File: src/rtl/brisc_pkg.sv
// Shared core types and constants for the brisc memory subsystem.
package brisc_pkg;

    localparam int unsigned ADDRESS_BITS     = 32;
    localparam int unsigned CACHE_LINE_LEN   = 128;
    localparam int unsigned BYTE_LEN         = 8;
    localparam int unsigned LINE_OFFSET_BITS = $clog2(CACHE_LINE_LEN / BYTE_LEN);

    typedef enum logic [1:0] {
        ARB_IDLE  = 2'd0,
        ARB_ISSUE = 2'd1,
        ARB_WAIT  = 2'd2,
        ARB_RESP  = 2'd3
    } arb_state_e;

    typedef enum logic {
        REQ_IC = 1'b0,
        REQ_DC = 1'b1
    } requester_e;

endpackage

File: src/rtl/mem_arb_picker.sv
// Combinational 2-way picker between icache and dcache requests.
// MEM_ARBITER_RR_EN selects round-robin; otherwise the dcache has fixed priority.
module mem_arb_picker
    import brisc_pkg::*;
(
    input  logic       ic_valid,
    input  logic       dc_valid,
    input  requester_e last_grant,
    output logic       grant_ic,
    output logic       grant_dc,
    output requester_e winner
);

`ifdef MEM_ARBITER_RR_EN
    always_comb begin
        winner = REQ_DC;
        if (ic_valid && dc_valid) begin
            // Under contention, favour whoever was not served last.
            if (last_grant == REQ_DC) begin
                winner = REQ_IC;
            end else begin
                winner = REQ_DC;
            end
        end else if (ic_valid) begin
            winner = REQ_IC;
        end
        grant_ic = ic_valid && (winner == REQ_IC);
        grant_dc = dc_valid && (winner == REQ_DC);
    end
`else
    logic unused_last_grant;
    assign unused_last_grant = last_grant;

    always_comb begin
        winner = REQ_DC;
        if (ic_valid && !dc_valid) begin
            winner = REQ_IC;
        end
        grant_ic = ic_valid && (winner == REQ_IC);
        grant_dc = dc_valid && (winner == REQ_DC);
    end
`endif

endmodule

File: src/rtl/mem_arbiter.sv
// Shares the main-memory port between icache and dcache, one line transaction at a time.
// Optional MEM_ARBITER_RR_EN switches contention handling to round-robin.
module mem_arbiter
    import brisc_pkg::*;
#(
    parameter int unsigned ADDR_W = ADDRESS_BITS,
    parameter int unsigned LINE_W = CACHE_LINE_LEN,
    parameter int unsigned OFF_W  = LINE_OFFSET_BITS
) (
    input  logic              clk,
    input  logic              rst_n,

    input  logic              ic_req_valid,
    input  logic [ADDR_W-1:0] ic_req_addr,
    output logic              ic_req_ready,
    output logic              ic_resp_valid,
    output logic [LINE_W-1:0] ic_resp_rdata,

    input  logic              dc_req_valid,
    input  logic              dc_req_store,
    input  logic [ADDR_W-1:0] dc_req_addr,
    input  logic [LINE_W-1:0] dc_req_wdata,
    output logic              dc_req_ready,
    output logic              dc_resp_valid,
    output logic [LINE_W-1:0] dc_resp_rdata,

    output logic              mem_req_valid,
    input  logic              mem_req_ready,
    output logic              mem_req_store,
    output logic [ADDR_W-1:0] mem_req_addr,
    output logic [LINE_W-1:0] mem_req_wdata,
    input  logic              mem_resp_valid,
    input  logic [LINE_W-1:0] mem_resp_rdata,

    output logic              busy
);

    arb_state_e        state_q, state_d;
    requester_e        owner_q, owner_d;
    logic              store_q, store_d;
    logic [ADDR_W-1:0] addr_q, addr_d;
    logic [LINE_W-1:0] wdata_q, wdata_d;
    logic [LINE_W-1:0] ic_rdata_q, ic_rdata_d;
    logic [LINE_W-1:0] dc_rdata_q, dc_rdata_d;

    logic       grant_ic, grant_dc;
    requester_e winner;
    requester_e last_grant;

`ifdef MEM_ARBITER_RR_EN
    requester_e last_grant_q;
    logic       accept;

    assign accept     = (state_q == ARB_IDLE) && (grant_ic || grant_dc);
    assign last_grant = last_grant_q;

    always_ff @(posedge clk or negedge rst_n) begin
        if (!rst_n) begin
            last_grant_q <= REQ_DC;
        end else if (accept) begin
            last_grant_q <= winner;
        end
    end
`else
    assign last_grant = REQ_DC;
`endif

    mem_arb_picker u_picker (
        .ic_valid   (ic_req_valid),
        .dc_valid   (dc_req_valid),
        .last_grant (last_grant),
        .grant_ic   (grant_ic),
        .grant_dc   (grant_dc),
        .winner     (winner)
    );

    always_comb begin
        state_d       = state_q;
        owner_d       = owner_q;
        store_d       = store_q;
        addr_d        = addr_q;
        wdata_d       = wdata_q;
        ic_rdata_d    = ic_rdata_q;
        dc_rdata_d    = dc_rdata_q;
        ic_req_ready  = 1'b0;
        dc_req_ready  = 1'b0;
        ic_resp_valid = 1'b0;
        dc_resp_valid = 1'b0;
        mem_req_valid = 1'b0;

        unique case (state_q)
            ARB_IDLE: begin
                ic_req_ready = grant_ic;
                dc_req_ready = grant_dc;
                if (grant_ic || grant_dc) begin
                    owner_d = winner;
                    state_d = ARB_ISSUE;
                    if (winner == REQ_DC) begin
                        store_d = dc_req_store;
                        addr_d  = dc_req_addr;
                        wdata_d = dc_req_wdata;
                    end else begin
                        store_d = 1'b0;
                        addr_d  = ic_req_addr;
                        wdata_d = '0;
                    end
                end
            end
            ARB_ISSUE: begin
                mem_req_valid = 1'b1;
                if (mem_req_ready) begin
                    state_d = ARB_WAIT;
                end
            end
            ARB_WAIT: begin
                // Only the owner's line register captures, so the other side's data is kept.
                if (mem_resp_valid) begin
                    if (owner_q == REQ_IC) begin
                        ic_rdata_d = mem_resp_rdata;
                    end else begin
                        dc_rdata_d = mem_resp_rdata;
                    end
                    state_d = ARB_RESP;
                end
            end
            ARB_RESP: begin
                ic_resp_valid = (owner_q == REQ_IC);
                dc_resp_valid = (owner_q == REQ_DC);
                state_d       = ARB_IDLE;
            end
            default: state_d = ARB_IDLE;
        endcase
    end

    always_ff @(posedge clk or negedge rst_n) begin
        if (!rst_n) begin
            state_q    <= ARB_IDLE;
            owner_q    <= REQ_DC;
            store_q    <= 1'b0;
            addr_q     <= '0;
            wdata_q    <= '0;
            ic_rdata_q <= '0;
            dc_rdata_q <= '0;
        end else begin
            state_q    <= state_d;
            owner_q    <= owner_d;
            store_q    <= store_d;
            addr_q     <= addr_d;
            wdata_q    <= wdata_d;
            ic_rdata_q <= ic_rdata_d;
            dc_rdata_q <= dc_rdata_d;
        end
    end

    logic unused_addr_off;
    assign unused_addr_off = ^addr_q[OFF_W-1:0];

    assign mem_req_store = store_q;
    assign mem_req_addr  = {addr_q[ADDR_W-1:OFF_W], {OFF_W{1'b0}}};
    assign mem_req_wdata = wdata_q;
    assign ic_resp_rdata = ic_rdata_q;
    assign dc_resp_rdata = dc_rdata_q;
    assign busy          = (state_q != ARB_IDLE);

endmodule

File: config.mk
export PLATFORM = asap7
export DESIGN_NAME = mem_arbiter
export DESIGN_NICKNAME = d
export VERILOG_FILES = /design/src/rtl/brisc_pkg.sv /design/src/rtl/mem_arb_picker.sv /design/src/rtl/mem_arbiter.sv
export SDC_FILE = /design/constraint.sdc
export NUM_CORES = 1
export LEC_CHECK = 0
export ABC_CLOCK_PERIOD_IN_PS = 500
export BUFFER_PORTS_ARGS = -buffer_cell BUFx4_ASAP7_75t_R
export CAP_MARGIN = 15
export CELL_PAD_IN_SITES_DETAIL_PLACEMENT = 0
export CELL_PAD_IN_SITES_GLOBAL_PLACEMENT = 1
export CORE_MARGIN = 1
export CORE_UTILIZATION = 41
export CORNER = WC
export DETAILED_ROUTE_END_ITERATION = 6
export HOLD_SLACK_MARGIN = 10.0
export PLACE_DENSITY = 0.93
export RECOVER_POWER = 100
export SYNTH_ARGS = -nofsm -noshare
export SYNTH_HDL_FRONTEND = slang
export SYNTH_SLANG_ARGS = --single-unit
File: constraint.sdc
# times in ps, capacitances in fF
create_clock -name clk -period 500 [get_ports clk]
set_input_delay 150 -clock clk [delete_from_list [all_inputs] [get_ports clk]]
set_output_delay 150 -clock clk [all_outputs]
set_load 1 [all_outputs]
* Word-level counts from Yosys, hierarchy flattened
Cells that the tools add are included.
Word-level totals: bits in read-only memories 0, flip-flop bits (word level) 420, latch bits 0, output and inout port bits 423, memory bits (writable) 0, logic and storage cells 38, memories 0
Cells by class: reductions and logical operators 11, equality and inequality tests 6, multipliers 0, shift operators 0, div/mod/pow operators 0, $lt $le $gt $ge 0, mux-type cells 13, $add $sub $neg 0, bitwise logic cells 1
Operator list (number):
- $mux 128 | 1
- $mux 32 | 1
- $reduce_and 3->1 | 3
- $pmux 2 s4 | 1
- $mux 1 | 7
- $mux 2 | 3
- $ne 2x2->1 const B | 3
- $eq 2x2->1 const B | 2
- $logic_and 1x1->1 | 3
- $eq 2x1->1 const B | 1
- $logic_not 2->1 | 1
- $reduce_and 2->1 | 1
- $reduce_bool 2->1 | 1
- $logic_not 1->1 | 1
- $logic_or 1x1->1 | 1
- $not 1->1 | 1

* Longest topological paths before layout
Gate-level depths: netlist of the first run.
depth in word-level cells 7, depth in mapped cells 7, mapped depth without buffers 3

* Modules after synthesis
Synthesis of the first run repeated with hierarchy kept, for this count alone.
Second synthesis, totals: cells, all modules 1902, area total of the unflattened synthesis 271.946 um^2
Modules (own cells, without submodules):
- mem_arbiter | area an instance 271.582 um^2, cells each 1898, times used 1
- mem_arb_picker | area an instance 0.364 um^2, cells each 4, times used 1

* Worst setup path after synthesis of the first run
No wires, ideal clock.
kind in2out, from input dc_req_valid, to output ic_req_ready, stages on the path 4, arrival time 286.5 ps, path slack 63.5 ps, buffers on the path 2, path through BUFx3 INVx1 BUFx2 AND3x1
On the way: cells in the longest elaborated chain, start to end 4
RTL lines:
- start: declaration | RTL line mem_arbiter.sv:19 | input logic dc_req_valid,
- $logic_not 1->1 | RTL line mem_arb_picker.sv:36 | if (ic_valid && !dc_valid) begin
- $logic_and 1x1->1 | RTL line mem_arb_picker.sv:36
- $logic_and 1x1->1 | RTL line mem_arb_picker.sv:39 | grant_ic = ic_valid && (winner == REQ_IC);
- $mux 1 | RTL line mem_arbiter.sv:91 | unique case (state_q)
- end: declaration | RTL line mem_arbiter.sv:15 | output logic ic_req_ready,
Every way passes these cells.

* Worst setup path in the final report of the first run
from register state_q[1], to output dc_resp_valid
On the way: cells in the longest elaborated chain, start to end 2
RTL lines:
- start: declaration | RTL line mem_arbiter.sv:38 | arb_state_e state_q, state_d;
- start signal: assignment | RTL line mem_arbiter.sv:145 | state_q <= state_d;
- $eq 2x2->1 | RTL line mem_arbiter.sv:91
- $mux 1 | RTL line mem_arbiter.sv:91
- end: declaration | RTL line mem_arbiter.sv:24 | output logic dc_resp_valid,
Every way passes these cells.

==> results.yml, run 1 <==
run_status:
  outcome: "finished, violations left"
  violations_in_the_final_reports: "max-slew violations, negative setup slack"
timing:
  final.period_utilization_pct: 108
  hold_slack_ps: 50.2
  rsz_0062_raised_after_global_routing: "yes"
  slew_headroom_pct: -58.6
  timing.final.ws_setup_ps: -40.2
  timing.final.setup_violations: 127
  hold_viol_final: 0
  finalClockSkew_ps: 15.0
  final-max-slew-violation-count: 288
  minimum_clock_period_ps: 540
  fmaxAchievable_ghz: 1.85
  max_slew.worst_pin.slew_ps: 508
worst_setup_path:
  critPathArrivalTime_ps: 390
  crit_path_top_delay_cell: "DFFASRHQNx1"
  critical_path.max_stage_delay_ps: 93
  timing.setup.critical_path_class: "flip-flop to output port"
  critical-path-top-cell-by-count: "BUFx6f"
  path_max_fanout: 5
  cp_bufs_invs: 4
  list_of_cells_traversed_by_the_critical_path: "BUFx6f -> BUFx6f -> OR3x1 -> INVx1 -> BUFx4f"
  critical_path_required_ps: 350
  top_family_by_delay_on_critical_path: "buffers and inverters"
  crit_path_end_kind: "output port"
  crit_path_start_kind: "flip-flop"
logic_synthesis:
  synth_sequential_area_ratio_pct: 55.1
  syn-cell-area_sq_um: 286
  synth_comb_area_leader: "compound AO/OA/AOI/OAI gates"
  synthesis.yosys.warnings: 1
  post_synthesis_compound_gate_area_fraction_pct: 16.4
  synth_xor_area_share_pct: 0
  synth.top_cells.by_area: "DFFASRHQNx1 55%, AND5x1 10%, AO21x1 7.9%"
  post_synth.cell_area_avg_sq_um: 0.147
  unique_masters_post_synth: 24
  synth_top_area_share_pct: 55.1
  synth-simple-area-share_pct: 12.5
  netlist.top_cell.by_area: "DFFASRHQNx1"
  postSynthRegisterBits: 416
  synth-adder-area-share_pct: 0
  post_synth_inst_count: 1943
die:
  floorplan.die_area_sq_um: 808
  io-pin-count: 750
  dieWidth_um: 28.4
  row_count: 97
  core_sq_um: 690
  floorplan.initialDensity_pct: 41.5
  floorplan.die.height_um: 28.4
placement:
  place.gp.congestion: 0.609
  dp_slack_ps: 29.8
  dp_hpwl_um: 6540
  port-buffer-count: 737
  dpl_cell_area_sq_um: 366
  post-place-cells: 3077
route:
  drt.antenna.violating_nets: 0
  residual_drc_count: 0
  vias: 23800
  drt_iter0_markers: 825
  routed_wirelength_um: 8850
  post_drt_via_cell_ratio: 7.61
  detail_route.wl_per_cell_um: 2.83
  number_of_detailed_route_iterations_in_the_first_pass: 4
cts:
  cts-root-to-sink-buffers: 3
  cts_tree: "done"
  clk_pin_slew_ps: 28
  clock_sink_count: 416
  cts_max_level: 1
  cts_buffer_count: 24
  clk_latency_ps: 140
  root_buffer: "BUFx8"
finish:
  utilization_pct: 54.6
  fillerInstances: 3235
  finalInstanceArea_sq_um: 377
  post_route_cells_drive_above_1_share_pct: 33.0
  antenna-diode-count: 0
  multi_input_comb_area_sq_um: 82.8
  areaGrowthSynthToFinish_pct: 31.5
  final-instance-count-excl-fill: 3129
  nets: 3197
  seq_area_sq_um: 158
run:
  max-cap-violations: 0
power:
  leakage_power_total_nw: 3760
  power.ir.vdd_worst_uv: 4400
  pwr_density_cell_mw_per_mm2: 10400
worst_hold_path:
  min-delay-path-class: "input port to flip-flop"
global_routing:
  grt-ovfl-total: 0
  track_usage_pct: 12.6
  grt_pass1_wl_um: 12800
  first_global_vias: 21300
  pin_count_of_the_biggest_net_entering_global_routing: 127
[final timing paths]
path,start,end,slack (ps),depth (start not counted)
hold reg to reg,mem_req_wdata[96]$_DFFE_PN0P_,mem_req_wdata[96]$_DFFE_PN0P_,100,2
min in group asynchronous,rst_n,ic_resp_rdata[67]$_DFFE_PN0P_,154,2
setup reg to reg,owner_q$_DFFE_PN1P_,ic_resp_rdata[105]$_DFFE_PN0P_,-32,3
setup / recovery,state_q[1]$_DFFE_PN0P_,dc_resp_valid,-40,5
max in group asynchronous,rst_n,dc_resp_rdata[105]$_DFFE_PN0P_,39,3
hold / removal,dc_req_wdata[44],mem_req_wdata[44]$_DFFE_PN0P_,50,2
[per-stage QoR]
stage                     setup TNS (ps)  total power [mW]
final                              -2253              3.90
after global placement                 0              3.30
after floorplan                        0              2.64
after CTS                           -185              3.91
after detailed placement               0              3.33
after global routing               -4171              4.03
[state kept, by name, indices dropped and copies added, names as in the netlist]
register,count
dc_resp_rdata,128
ic_resp_rdata,128
state_q,2
mem_req_wdata,128
mem_req_store,1
owner_q,1
addr_q,28
[final cells by class]
cell class	instances	share of cell area, %
tap	243	1.88
clock inverter	11	0.314
multi-input combinational	768	22.0
timing repair buffer	818	21.9
tie	420	4.88
inverter	422	4.95
clock buffer	31	2.27
sequential	416	41.9
[repair_timing]
action	in CTS	in global routing
pin swaps	1	0
setup buffers	9	0
hold buffers	1	0
resized for setup	14	4
hold endpoints to repair	1	0
setup endpoints to repair	6	6
[routing by layer]
metal	track usage, %	wire length [um]	part of all wire [%]	up-vias
M1	-	-	-	8057
M2	26.9	2610	30	12700
M3	23.0	3890	44	2640
M4	8.89	1850	21	395
M5	4.06	496	5.6	6
M6	0	0	0	0
M7	0	0	0	-
[logic make-up (layout without fill, tap and decap cells)]
group / Yosys count / in the layout
DFF: 416 / 416
and+or+nand+nor: 322 / 322
AOI/OAI and AO/OA: 446 / 446
other: 2 / 420
buffers and inverters: 757 / 1282
[synthesized netlist by cell type, drive strengths merged]
| cell | count |
|---|---|
| AO21 | 258 |
| OR4 | 2 |
| OA31 | 28 |
| OR3 | 1 |
| OR2 | 28 |
| OA211 | 1 |
| TIEHI | 1 |
| BUF | 335 |
| AND3 | 31 |
| OA21 | 28 |
| DFFASRHQN | 416 |
| AND5 | 256 |
| AND2 | 3 |
| INV | 422 |
| OAI21 | 1 |
| TIELO | 1 |
| NAND2 | 1 |
| AO221 | 1 |
| AO32 | 129 |
[report_power, final]
group | internal [mW] | switching, mW | leakage, nW | total (mW)
clock network | 0.290 | 0.276 | 199 | 0.567
logic | 1.01 | 0.951 | 2630 | 1.96
registers | 1.27 | 0.104 | 940 | 1.37
[cells in the final DEF (no fill, tap or decap), types with 4 or more instances in the layout]
master | Yosys | final
BUFx5 | 0 | 7
OR2x2 | 28 | 28
TIEHIx1 | 1 | 416
AO32x1 | 129 | 129
INVx3 | 0 | 7
BUFx4 | 0 | 731
TIELOx1 | 1 | 4
INVx1 | 421 | 418
BUFx6f | 14 | 9
BUFx3 | 122 | 17
BUFx2 | 198 | 52
AO21x1 | 258 | 258
DFFASRHQNx1 | 416 | 416
BUFx8 | 0 | 8
OA21x2 | 28 | 28
AND5x1 | 256 | 256
AND3x1 | 31 | 31
OA31x2 | 28 | 28
BUFx16f | 0 | 22
No activity file was read; power rests on OpenSTA's default activity.
==> run 2: changes to the inputs <==
Settings changed: SETUP_SLACK_MARGIN set to 20.0.
==> run 2 against run 1 <==
Effect of this change: the flow still finishes with violations (max-slew violations, negative setup slack); routed wire length is essentially flat; combinational power is essentially flat; sequential share of layout area unchanged; count of clock-buffer cells in the layout stayed put; die area unchanged; non-clock buffer count stayed put; core utilization unchanged; clock skew up 0.51 ps; sequential cell count unchanged; power about the same; via count decreased by 0.88%; worst hold slack improved by 0.44 ps.
==> results.yml, run 2 (synthesis gave the netlist of run 1 again) <==
run_status:
  outcome: "finished, violations left"
  violations_in_the_final_reports: "max-slew violations, negative setup slack"
route:
  routed-wl-m4_um: 1890
  drt.antenna.violating_nets: 0
  dr_wl_m3_um: 3890
  detail_route.wl_per_cell_um: 2.83
  residual_drc_count: 0
  number_of_detailed_route_iterations_in_the_first_pass: 5
  post_drt_via_cell_ratio: 7.54
  detail_route.wirelength.m2_um: 2580
  routed_wirelength_um: 8850
  vias: 23600
  drt_iter0_markers: 786
finish:
  layout_common_cells: "731 x BUFx4, 418 x INVx1, 416 x DFFASRHQNx1, 416 x TIEHIx1, 258 x AO21x1"
  final-instance-count-excl-fill: 3129
  areaGrowthSynthToFinish_pct: 31.5
  nets: 3197
  seq_area_sq_um: 158
  layout_commonest_cell: "BUFx4"
  antenna-diode-count: 0
  multi_input_comb_area_sq_um: 82.8
  post_route_cells_drive_above_1_share_pct: 33.0
  fillerInstances: 3235
worst_setup_path:
  crit_path_end_kind: "output port"
  top_family_by_delay_on_critical_path: "buffers and inverters"
  critical_path.max_stage_delay_ps: 93
  critical-path-top-cell-by-count: "BUFx6f"
  timing.setup.critical_path_class: "flip-flop to output port"
  path_max_fanout: 5
  critical_path_required_ps: 350
  r2r_setup_slack_ps: -25
  cp_bufs_invs: 4
  crit_path_start_kind: "flip-flop"
  critPathArrivalTime_ps: 390
  crit_path_top_delay_cell: "DFFASRHQNx1"
  list_of_cells_traversed_by_the_critical_path: "BUFx6f -> BUFx6f -> OR3x1 -> INVx1 -> BUFx4f"
cts:
  clk_latency_ps: 140
  cts-root-to-sink-buffers: 3
  root_buffer: "BUFx8"
  clk_pin_slew_ps: 28
  cts_max_level: 1
  cts_tree: "done"
  clock_sink_count: 416
  cts_buffer_count: 24
timing:
  hold_slack_ps: 50.7
  minimum_clock_period_ps: 540
  final-max-slew-violation-count: 282
  finalClockSkew_ps: 15.5
  fmaxAchievable_ghz: 1.85
  timing.final.setup_violations: 115
  rsz_0062_raised_after_global_routing: "yes"
  max_slew.worst_pin.slew_ps: 510
  hold_viol_final: 0
  final.period_utilization_pct: 108
  slew_headroom_pct: -59.4
  timing.final.ws_setup_ps: -40.5
die:
  floorplan.die.height_um: 28.4
  row_count: 97
  floorplan.initialDensity_pct: 41.5
  io-pin-count: 750
  core_sq_um: 690
  dieWidth_um: 28.4
  floorplan.die_area_sq_um: 808
worst_hold_path:
  min-delay-path-class: "input port to flip-flop"
global_routing:
  track_usage_pct: 12.6
  grt_pass1_wl_um: 12800
  grt-ovfl-total: 0
  pin_count_of_the_biggest_net_entering_global_routing: 127
  first_global_vias: 21300
run:
  max-cap-violations: 0
power:
  pwr_density_cell_mw_per_mm2: 10400
  power.ir.vdd_worst_uv: 4380
  leakage_power_total_nw: 3760
placement:
  place.gp.congestion: 0.609
  post-place-cells: 3077
  port-buffer-count: 737
  dp_hpwl_um: 6540
## run 2: cell counts in the layout (fill, tap and decap cells not counted)
Identical to the previous run, type by type.
## run 2: cell type report
cell class / count / share of cell area (%)
flip-flops and latches: 416 / 41.9
well taps: 243 / 1.88
repair buffers: 818 / 21.9
inverters: 422 / 4.95
clock buffers: 31 / 2.27
multi-input cells: 768 / 22.0
clock inverters: 11 / 0.314
tie cells: 420 / 4.88
## run 2: power breakdown
part / switching [mW] / internal (mW) / total (mW)
clock: 0.276 / 0.290 / 0.567
combinational: 0.950 / 1.01 / 1.96
sequential: 0.103 / 1.27 / 1.37
## run 2: final timing paths
kind,start,end,cells past startpoint
min,dc_req_wdata[44],mem_req_wdata[44]$_DFFE_PN0P_,2
min in group asynchronous,rst_n,ic_resp_rdata[67]$_DFFE_PN0P_,2
max reg2reg,owner_q$_DFFE_PN1P_,ic_resp_rdata[105]$_DFFE_PN0P_,3
max,state_q[1]$_DFFE_PN0P_,dc_resp_valid,5
min reg2reg,mem_req_wdata[96]$_DFFE_PN0P_,mem_req_wdata[96]$_DFFE_PN0P_,2
max in group asynchronous,rst_n,mem_req_wdata[59]$_DFFE_PN0P_,3
## run 2: worst reg2reg max path: stages (launching register included)
cell         delay (ps)
DFFASRHQNx1         136
BUFx3               144
AND5x1              177
AO21x1               29
## run 2: stage by stage
step	utilization [%]	total power [mW]	cell area, sq um	setup TNS [ps]	setup slack [ps]
after floorplan	-	2.64	305	0	63.5
after global placement	53.1	3.30	366	0	33.8
final	54.6	3.90	377	-1653	-40.5
after global routing	54.6	4.03	377	-4170	-56.1
after CTS	54.7	3.91	377	-185	-45.6
after detailed placement	53.1	3.33	366	0	29.8
## run 2: what timing repair did
item                                    4_1_cts  5_1_grt
setup buffers                                 9        0
pin swaps                                     1        0
gates resized for setup                      14        6
hold buffers                                  1        0
endpoints found under the hold margin         1        0
endpoints found under the setup margin        6       61
## run 2: metal layers
metal  part of all wire (%)  track usage (%)  vias up
M7                        0                0        -
M6                        0                0        0
M5                      5.7             4.06        6
M4                       21             8.89      409
M3                       44             23.0     2700
M2                       29             26.9    12400
M1                        -                -     8057
==> run 3: changes to the inputs <==
Settings changed: ABC_AREA set to 1, CAP_MARGIN 15 to 20, PLACE_DENSITY 0.93 to 0.92.
==> run 3 against run 2 <==
Effect of this change: the run still ends with max-slew violations, negative setup slack unresolved; count of clock-buffer cells in the layout down 1; final cell count grew 9.6%; worst setup slack better by 16 ps; first-iteration DRC count shrank 55%.
==> results.yml, run 3 <==
run_status:
  outcome: "finished, violations left"
  violations_in_the_final_reports: "max-slew violations, negative setup slack"
timing:
  final_total_negative_setup_slack_ps: -257
  final.period_utilization_pct: 105
  minimum_clock_period_ps: 524
  hold_slack_ps: 52.5
  final-max-slew-violation-count: 81
  slew_headroom_pct: -80.6
  max_slew.worst_pin.slew_ps: 578
  timing.final.ws_setup_ps: -24.4
  rsz_0062_raised_after_global_routing: "yes"
  timing.final.setup_violations: 31
  fmaxAchievable_ghz: 1.91
  finalClockSkew_ps: 16.5
  hold_viol_final: 0
logic_synthesis:
  post_synth_inst_count: 2023
  asyncSetResetFlopFracSynth_pct: 100
  unique_masters_post_synth: 20
  syn-cell-area_sq_um: 295
  synth_top_area_share_pct: 53.5
  netlist.top_cell.by_area: "DFFASRHQNx1"
  post_synth.cell_area_avg_sq_um: 0.146
  synth.top_cells.by_area: "DFFASRHQNx1 54%, OAI21x1 26%, INVx1 8.1%"
  postSynthRegisterBits: 416
  synth_sequential_area_ratio_pct: 53.5
  synth_most_common_cell: "OAI21x1"
  synthesis.yosys.warnings: 1
  synth_ff_type: "DFFASRHQNx1"
  synthTopCellsByCount: "669 x OAI21x1, 544 x INVx1, 416 x DFFASRHQNx1, 186 x NAND2x1, 53 x BUFx3"
cts:
  root_buffer: "BUFx8"
  clk_latency_ps: 140
  holdBufCountCts: 0
  cts_buffer_count: 25
  cts-root-to-sink-buffers: 3
  clk_pin_slew_ps: 25
  cts_tree: "done"
  clock_sink_count: 416
  cts_max_level: 1
finish:
  multi_input_comb_area_sq_um: 101
  nets: 3497
  seq_area_sq_um: 158
  fillerInstances: 3513
  layout_common_cells: "733 x BUFx4, 669 x OAI21x1, 542 x INVx1"
  layout_commonest_cell: "BUFx4"
  post_route_cells_drive_above_1_share_pct: 27.7
  antenna-diode-count: 0
  areaGrowthSynthToFinish_pct: 36.7
  final-instance-count-excl-fill: 3430
placement:
  dp_hpwl_um: 6790
  dp_slack_ps: 39.5
  place.gp.congestion: 0.588
  post-place-cells: 3371
  port-buffer-count: 737
route:
  routed_wirelength_um: 8410
  post_drt_via_cell_ratio: 6.59
  vias: 22600
  drt_iter0_markers: 355
  number_of_detailed_route_iterations_in_the_first_pass: 4
  detail_route.wl_per_cell_um: 2.45
  detail_route.wirelength.m2_um: 2620
  routed-wl-m4_um: 1630
  dr_wl_m3_um: 3720
  residual_drc_count: 0
  drt.antenna.violating_nets: 0
global_routing:
  groute.layer.m4.usage_pct: 8.38
  layer_with_the_highest_usage: "M2"
  grt_pass1_wl_um: 12600
  global_routing_m3_resource_utilization_pct: 22.2
  gr-usage-m2_pct: 25.8
  pin_count_of_the_biggest_net_entering_global_routing: 81
  grt-ovfl-total: 0
  track_usage_pct: 12.0
  first_global_vias: 21500
worst_setup_path:
  timing.setup.critical_path_class: "flip-flop to output port"
  crit_path_top_delay_cell: "DFFASRHQNx1"
  cp_bufs_invs: 1
  crit_path_end_kind: "output port"
  crit_path_start_kind: "flip-flop"
  path_max_fanout: 4
  top_family_by_delay_on_critical_path: "flip-flops"
  critical_path.max_stage_delay_ps: 122
  critical_path_required_ps: 350
  list_of_cells_traversed_by_the_critical_path: "NAND2x2 -> NOR2x1 -> BUFx4f"
  critPathArrivalTime_ps: 374
die:
  floorplan.initialDensity_pct: 41.6
  row_count: 98
  floorplan.die_area_sq_um: 830
  core_sq_um: 707
  floorplan.die.height_um: 28.8
  io-pin-count: 750
  dieWidth_um: 28.8
power:
  totalPowerFinal_mw: 4.15
  leakage_power_total_nw: 4110
  pwr_density_cell_mw_per_mm2: 10300
  power.ir.vdd_worst_uv: 4700
run:
  max-cap-violations: 0
worst_hold_path:
  min-delay-path-class: "input port to flip-flop"
==> run 3: changes by cell type in the layout (fill, tap and decap cells not counted), moves of 29 or more <==
cell / previous run / this run
NOR2x1: 0 / 32
AO21x1: 258 / 30
AND5x1: 256 / 0
AO32x1: 129 / 0
INVx1: 418 / 542
NAND2x1: 1 / 186
OAI21x1: 1 / 669
AND3x1: 31 / 2
==> run 3: cell type report <==
class | instances | share of cell area [%]
inverters | 546 | 5.96
well taps | 246 | 1.78
clock buffers | 30 | 2.08
tie cells | 420 | 4.56
multi-input cells | 927 | 25.1
flip-flops and latches | 416 | 39.2
repair buffers | 834 | 21.0
clock inverters | 11 | 0.348
==> run 3: path summary, 6_finish.rpt <==
path / start / end / slack, ps / cells past startpoint
max: state_q[0]$_DFFE_PN0P_ / ic_req_ready / -24 / 3
min: dc_req_wdata[126] / mem_req_wdata[126]$_DFFE_PN0P_ / 53 / 3
max reg2reg: state_q[0]$_DFFE_PN0P_ / mem_req_wdata[97]$_DFFE_PN0P_ / 35 / 8
min reg2reg: mem_req_wdata[40]$_DFFE_PN0P_ / mem_req_wdata[40]$_DFFE_PN0P_ / 83 / 1
max in group asynchronous: rst_n / state_q[0]$_DFFE_PN0P_ / -10 / 2
min in group asynchronous: rst_n / dc_resp_rdata[85]$_DFFE_PN0P_ / 147 / 1
==> run 3: per-stage QoR <==
stage          utilization [%]  area, sq um
6_report                  56.9          403
3_5_place_dp              55.3          391
2_1_floorplan                -          313
3_3_place_gp              55.3          391
4_1_cts                   56.9          402
5_1_grt                   56.9          403
==> run 3: worst min-delay path: cells and delay by family <==
family          cells  cell delay [ps]
compound gates      1               13
buf+inv             1               34
simple gates        1               19
==> run 3: power by group <==
group	internal, mW	switching (mW)
logic	0.988	1.17
clock network	0.286	0.275
registers	1.27	0.156
==> run 3: logic make-up (layout without fill, tap and decap cells) <==
group	after synthesis	count (layout)	share of synthesized area, %
other cells	2	420	0.0297
simple gates	228	228	6.93
flops	416	416	53.5
buf+inv	678	1421	12.1
compound gates	699	699	27.4
==> run 3: what timing repair did <==
| item | 4_1_cts | 5_1_grt |
|---|---|---|
| gates cloned | 0 | 0 |
| resized for setup | 7 | 10 |
| setup buffers | 13 | 5 |
| setup endpoints to repair | 6 | 9 |
| pin swaps | 3 | 2 |
==> run 3: routing by layer <==
layer | vias up | part of all wire (%)
M2 | 12300 | 31
M1 | 7981 | -
M6 | 0 | 0
M3 | 1958 | 44
M4 | 355 | 19
M5 | 6 | 5.2
M7 | - | 0
